File: src/rtl/mem_arbiter.sv
// Two-port arbiter/sequencer in front of one synchronous memory.
// Define MEM_ARB_FIXED_PRI_EN for fixed priority (port 0 wins ties); the default is round-robin.
module mem_arbiter #(
  parameter int ADDR_W = 5,
  parameter int DATA_W = 8,
  parameter int RD_LAT = 1
) (
  input  logic              clk,
  input  logic              rst,
  input  logic              req0,
  input  logic              req1,
  input  logic              we0,
  input  logic              we1,
  input  logic [ADDR_W-1:0] addr0,
  input  logic [ADDR_W-1:0] addr1,
  input  logic [DATA_W-1:0] wdata0,
  input  logic [DATA_W-1:0] wdata1,
  output logic              gnt0,
  output logic              gnt1,
  output logic              rvalid0,
  output logic              rvalid1,
  output logic [DATA_W-1:0] rdata0,
  output logic [DATA_W-1:0] rdata1,
  output logic              busy,
  output logic              mem_read,
  output logic              mem_write,
  output logic [ADDR_W-1:0] mem_addr,
  output logic [DATA_W-1:0] mem_wdata,
  input  logic [DATA_W-1:0] mem_rdata
);
  localparam int CNT_W = (RD_LAT > 1) ? $clog2(RD_LAT) : 1;

  typedef enum logic [1:0] {IDLE, ACCESS, RWAIT} state_t;

  state_t            state_reg;
  logic              owner_reg;
  logic              we_reg;
  logic [CNT_W-1:0]  cnt_reg;
`ifndef MEM_ARB_FIXED_PRI_EN
  logic              last_reg;
`endif

  logic              pick_next;
  logic              sel_we;
  logic [ADDR_W-1:0] sel_addr;
  logic [DATA_W-1:0] sel_wdata;

  // pick_next: 0 selects port 0, 1 selects port 1 (only meaningful when a req is up)
  always_comb begin
`ifdef MEM_ARB_FIXED_PRI_EN
    pick_next = ~req0;
`else
    pick_next = (req0 && req1) ? ~last_reg : ~req0;
`endif
    sel_we    = pick_next ? we1    : we0;
    sel_addr  = pick_next ? addr1  : addr0;
    sel_wdata = pick_next ? wdata1 : wdata0;
  end

  // Outputs of each state are registered on the edge that enters it, so
  // gnt/strobes are visible exactly while the FSM sits in ACCESS.
  always_ff @(posedge clk or posedge rst) begin
    if (rst) begin
      state_reg <= IDLE;
      owner_reg <= 1'b0;
      we_reg    <= 1'b0;
      cnt_reg   <= '0;
`ifndef MEM_ARB_FIXED_PRI_EN
      last_reg  <= 1'b1;
`endif
      gnt0      <= 1'b0;
      gnt1      <= 1'b0;
      rvalid0   <= 1'b0;
      rvalid1   <= 1'b0;
      rdata0    <= '0;
      rdata1    <= '0;
      busy      <= 1'b0;
      mem_read  <= 1'b0;
      mem_write <= 1'b0;
      mem_addr  <= '0;
      mem_wdata <= '0;
    end else begin
      gnt0      <= 1'b0;
      gnt1      <= 1'b0;
      rvalid0   <= 1'b0;
      rvalid1   <= 1'b0;
      mem_read  <= 1'b0;
      mem_write <= 1'b0;
      case (state_reg)
        IDLE: begin
          if (req0 || req1) begin
            state_reg <= ACCESS;
            owner_reg <= pick_next;
            we_reg    <= sel_we;
`ifndef MEM_ARB_FIXED_PRI_EN
            last_reg  <= pick_next;
`endif
            busy      <= 1'b1;
            gnt0      <= ~pick_next;
            gnt1      <= pick_next;
            mem_write <= sel_we;
            mem_read  <= ~sel_we;
            mem_addr  <= sel_addr;
            mem_wdata <= sel_wdata;
          end
        end
        ACCESS: begin
          if (we_reg) begin
            state_reg <= IDLE;
            busy      <= 1'b0;
          end else begin
            state_reg <= RWAIT;
            cnt_reg   <= CNT_W'(RD_LAT - 1);
          end
        end
        RWAIT: begin
          if (cnt_reg == '0) begin
            state_reg <= IDLE;
            busy      <= 1'b0;
            if (owner_reg) begin
              rdata1  <= mem_rdata;
              rvalid1 <= 1'b1;
            end else begin
              rdata0  <= mem_rdata;
              rvalid0 <= 1'b1;
            end
          end else begin
            cnt_reg <= cnt_reg - CNT_W'(1);
          end
        end
        default: begin
          state_reg <= IDLE;
          busy      <= 1'b0;
        end
      endcase
    end
  end
endmodule

File: config.mk
export PLATFORM = asap7
export DESIGN_NAME = mem_arbiter
export DESIGN_NICKNAME = d
export VERILOG_FILES = /design/src/rtl/mem_arbiter.sv
export SDC_FILE = /design/constraint.sdc
export NUM_CORES = 1
export LEC_CHECK = 0
export ABC_AREA = 1
export CORE_MARGIN = 1
export CORE_UTILIZATION = 30
export CORNER = TC
export CTS_CLUSTER_DIAMETER = 25
export DETAILED_ROUTE_END_ITERATION = 10
export DONT_BUFFER_PORTS = 1
export PLACE_DENSITY_LB_ADDON = 0.12
export SETUP_SLACK_MARGIN = 10.0
export SKIP_CTS_REPAIR_TIMING = 1
export SLEW_MARGIN = 20
export SYNTH_ARGS = -nofsm -noshare
export SYNTH_HDL_FRONTEND = slang
export SYNTH_SLANG_ARGS = --single-unit
File: constraint.sdc
# times in ps, capacitances in fF
create_clock -name clk -period 455 [get_ports clk]
set_input_delay 91 -clock clk [delete_from_list [all_inputs] [get_ports clk]]
set_output_delay 91 -clock clk [all_outputs]
set_load 3 [all_outputs]
==> qor.txt <==
DR WL M4 - 56 um
Maximum vdd drop - 2.77 mV
RSZ-0062 raised after global routing - false
CP Max Fanout - 20
Crit path DAT - 325 ps
Fin. max-slew vios - 0
Global-route wire length before repair - 891 um
Root Driver - BUFx2
Die ar. - 144 sq um
Crit path kind - reg2reg
Vias per inst - 5.35
Async set-reset flop share out of synthesis - 100%
Largest registers - mem_wdata (8), rdata0 (8), rdata1 (8)
Post-route clock period utilization - 63.3%
Required time worst endpoint - 491 ps
TNS Setup - 0 ps
Ys flop type - DFFASRHQNx1
Die Y - 12.0 um
Setup Skew - 5.35 ps
Pin count of the biggest net entering global routing - 24
Layout Nets - 284
Buf/Inv on CP - 1
Share of cells above drive strength 1 - 7.35%
Post-Syn Area - 30.0 sq um
Netlist cell types - 20
HPWL after detailed placement - 420 um
CTS H-tree lvls - 2
Final Hold Fails - 0
Total Routing Usage GR - 4.88%
Worst Max-Slew Pin Slew - 180 ps
CTS sink cnt - 41
I/O pin count - 76
Input/output buffers - 0
CP max stage cell - DFFASRHQNx1
Routed WL - 562 um
ANT nets after route - 0
Slew HR - 43.8%
Min-delay worst type - in2async
Detailed Routing Iterations Pass 1 - 2
Maxcap violations - 0
Vias in the first global route - 1710
CTS tree - built
Top cells by area, synth - DFFASRHQNx1 (52%), OAI21x1 (18%), NAND2x1 (9.3%), INVx1 (6.6%), NOR2x1 (4.7%)
Vias - 1696
PwrDens - 14600 nW/um^2
Layout fillers - 500
Worst-path cell chain - NAND2x2 -> NOR2x2 -> INVx3 -> NAND2x1 -> OAI21x1
Most common cell in the synthesized netlist - OAI21x1
Total gr overflow - 0
CTS Buffer Depth - 2
M3 Routed Length - 260 um
GPL Wtd Cong - 0.517
Worst-skew pair later-pin latency - 55 ps
Peak Freq - 3.47 GHz
CP endpoint kind - flop
Top cell type by total area after synthesis - DFFASRHQNx1
Min cycle time layout - 288 ps
Initial Util - 31.1%
CP max stage delay - 82 ps
TritonCTS buffer count - 5
Family with the most delay on the worst path - simple AND/OR/NAND/NOR gates
Horiz. Die Dim - 12.0 um
Sequential area share after synthesis - 51.7%
DRT iter0 DRCs - 32
M2 wire length - 214 um
Overall Power - 0.000490 W
P_leak - 17.4 nW
Status - finished, final reports clean
Wire per inst - 1.77 um
Core Util, Final - 34.6%
Site row count - 36
# setup viols final - 0
Synth-to-Final Area Change - 11.4%
Yosys warning count - 1
Syn avg cell area - 0.147 sq um
Commonest cells post-synth - OAI21x1 (46), INVx1 (45), DFFASRHQNx1 (41), NAND2x1 (32), NOR2x1 (16)
Mapped Cells - 204
Synth top area share - 51.7%
Core box area - 96.6 sq um
Reg clk slew, reported paths - 41 ps
Post-route DRC - 0
N_diodes - 0
Flops & latches, synth - 41
Setup crit start kind - flop
[worst reg2reg max path, delay by kind of cell (launching register included)]
kind	cells	stage delay, ps
and+or+nand+nor	3	107
AOI/OAI and AO/OA	1	11
buffers and inverters	1	69
DFF	1	82
[cell type report]
| class | instances | area (sq um) | area share (%) |
|---|---|---|---|
| sequential | 41 | 15.5 | 46.5 |
| inverter | 48 | 2.20 | 6.58 |
| clock buffer | 6 | 0.569 | 1.70 |
| timing repair buffer | 2 | 0.175 | 0.523 |
| tie | 41 | 1.79 | 5.36 |
| clock inverter | 2 | 0.146 | 0.436 |
| tap | 72 | 2.10 | 6.28 |
| multi-input combinational | 105 | 10.9 | 32.7 |
[placed cells by master, fill, tap and decap left out]
cell type	Yosys	layout
OAI21x1	46	46
INVx1	45	44
DFFASRHQNx1	41	41
TIEHIx1	1	41
NAND2x1	32	32
NOR2x1	16	16
BUFx2	0	5
AND3x1	3	3
INVx3	1	3
NOR2x2	2	2
INVx2	1	2
AOI21x1	2	2
BUFx3	3	2
NAND2x2	1	1
INVx4	1	1
OR2x2	1	1
AOI211x1	1	1
NOR3x1	1	1
BUFx10	0	1
[layer usage]
layer / share of wire (%) / vias to the layer above / track usage, %
M1: - / 646 / -
M2: 38 / 908 / 10.3
M3: 46 / 100 / 9.22
M4: 10 / 42 / 2.77
M5: 5.5 / 0 / 1.82
M6: 0 / 0 / 0
M7: 0 / - / 0
[worst paths after layout]
| check | cells past startpoint | slack, ps | endpoint | startpoint |
|---|---|---|---|---|
| max in group asynchronous | 2 | 342 | mem_read | rst |
| worst max-delay path | 5 | 167 | mem_wdata[4] | state_reg[0] |
| worst min register to register | 1 | 53 | rdata1[2] | rdata1[2] |
| min in group clk | 2 | 30 | rdata0[0] | mem_rdata[0] |
| worst min-delay path | 1 | 27 | rdata1[6] | rst |
| worst max register to register | 5 | 167 | mem_wdata[4] | state_reg[0] |
[metrics by stage]
stage                     area [sq um]  setup WS (ps)  std cells  hold slack (ps)
after CTS                         33.4            168        317             26.3
final                             33.4            167        317             27.1
after global placement            32.7            175        309             55.9
after global routing              33.4            155        317             25.8
after detailed placement          32.7            170        309             56.5
after floorplan                   31.8            206        244             54.8
[report_power, final]
part           internal (W)  switching, W  leakage [nW]
logic             0.0000594      0.000161          9.61
registers          0.000179     0.0000316          6.99
clock network     0.0000223     0.0000373         0.801
total              0.000260      0.000230          17.4
[cell families (layout without fill, tap and decap cells)]
kind of cell,Yosys count,after routing,synth area share (%)
AOI/OAI and AO/OA,49,49,19.2
buffers and inverters,57,58,11.7
and+or+nand+nor,56,56,17.1
DFF,41,41,51.7
other,1,41,0.146
Power figures use the tool's default switching activity.
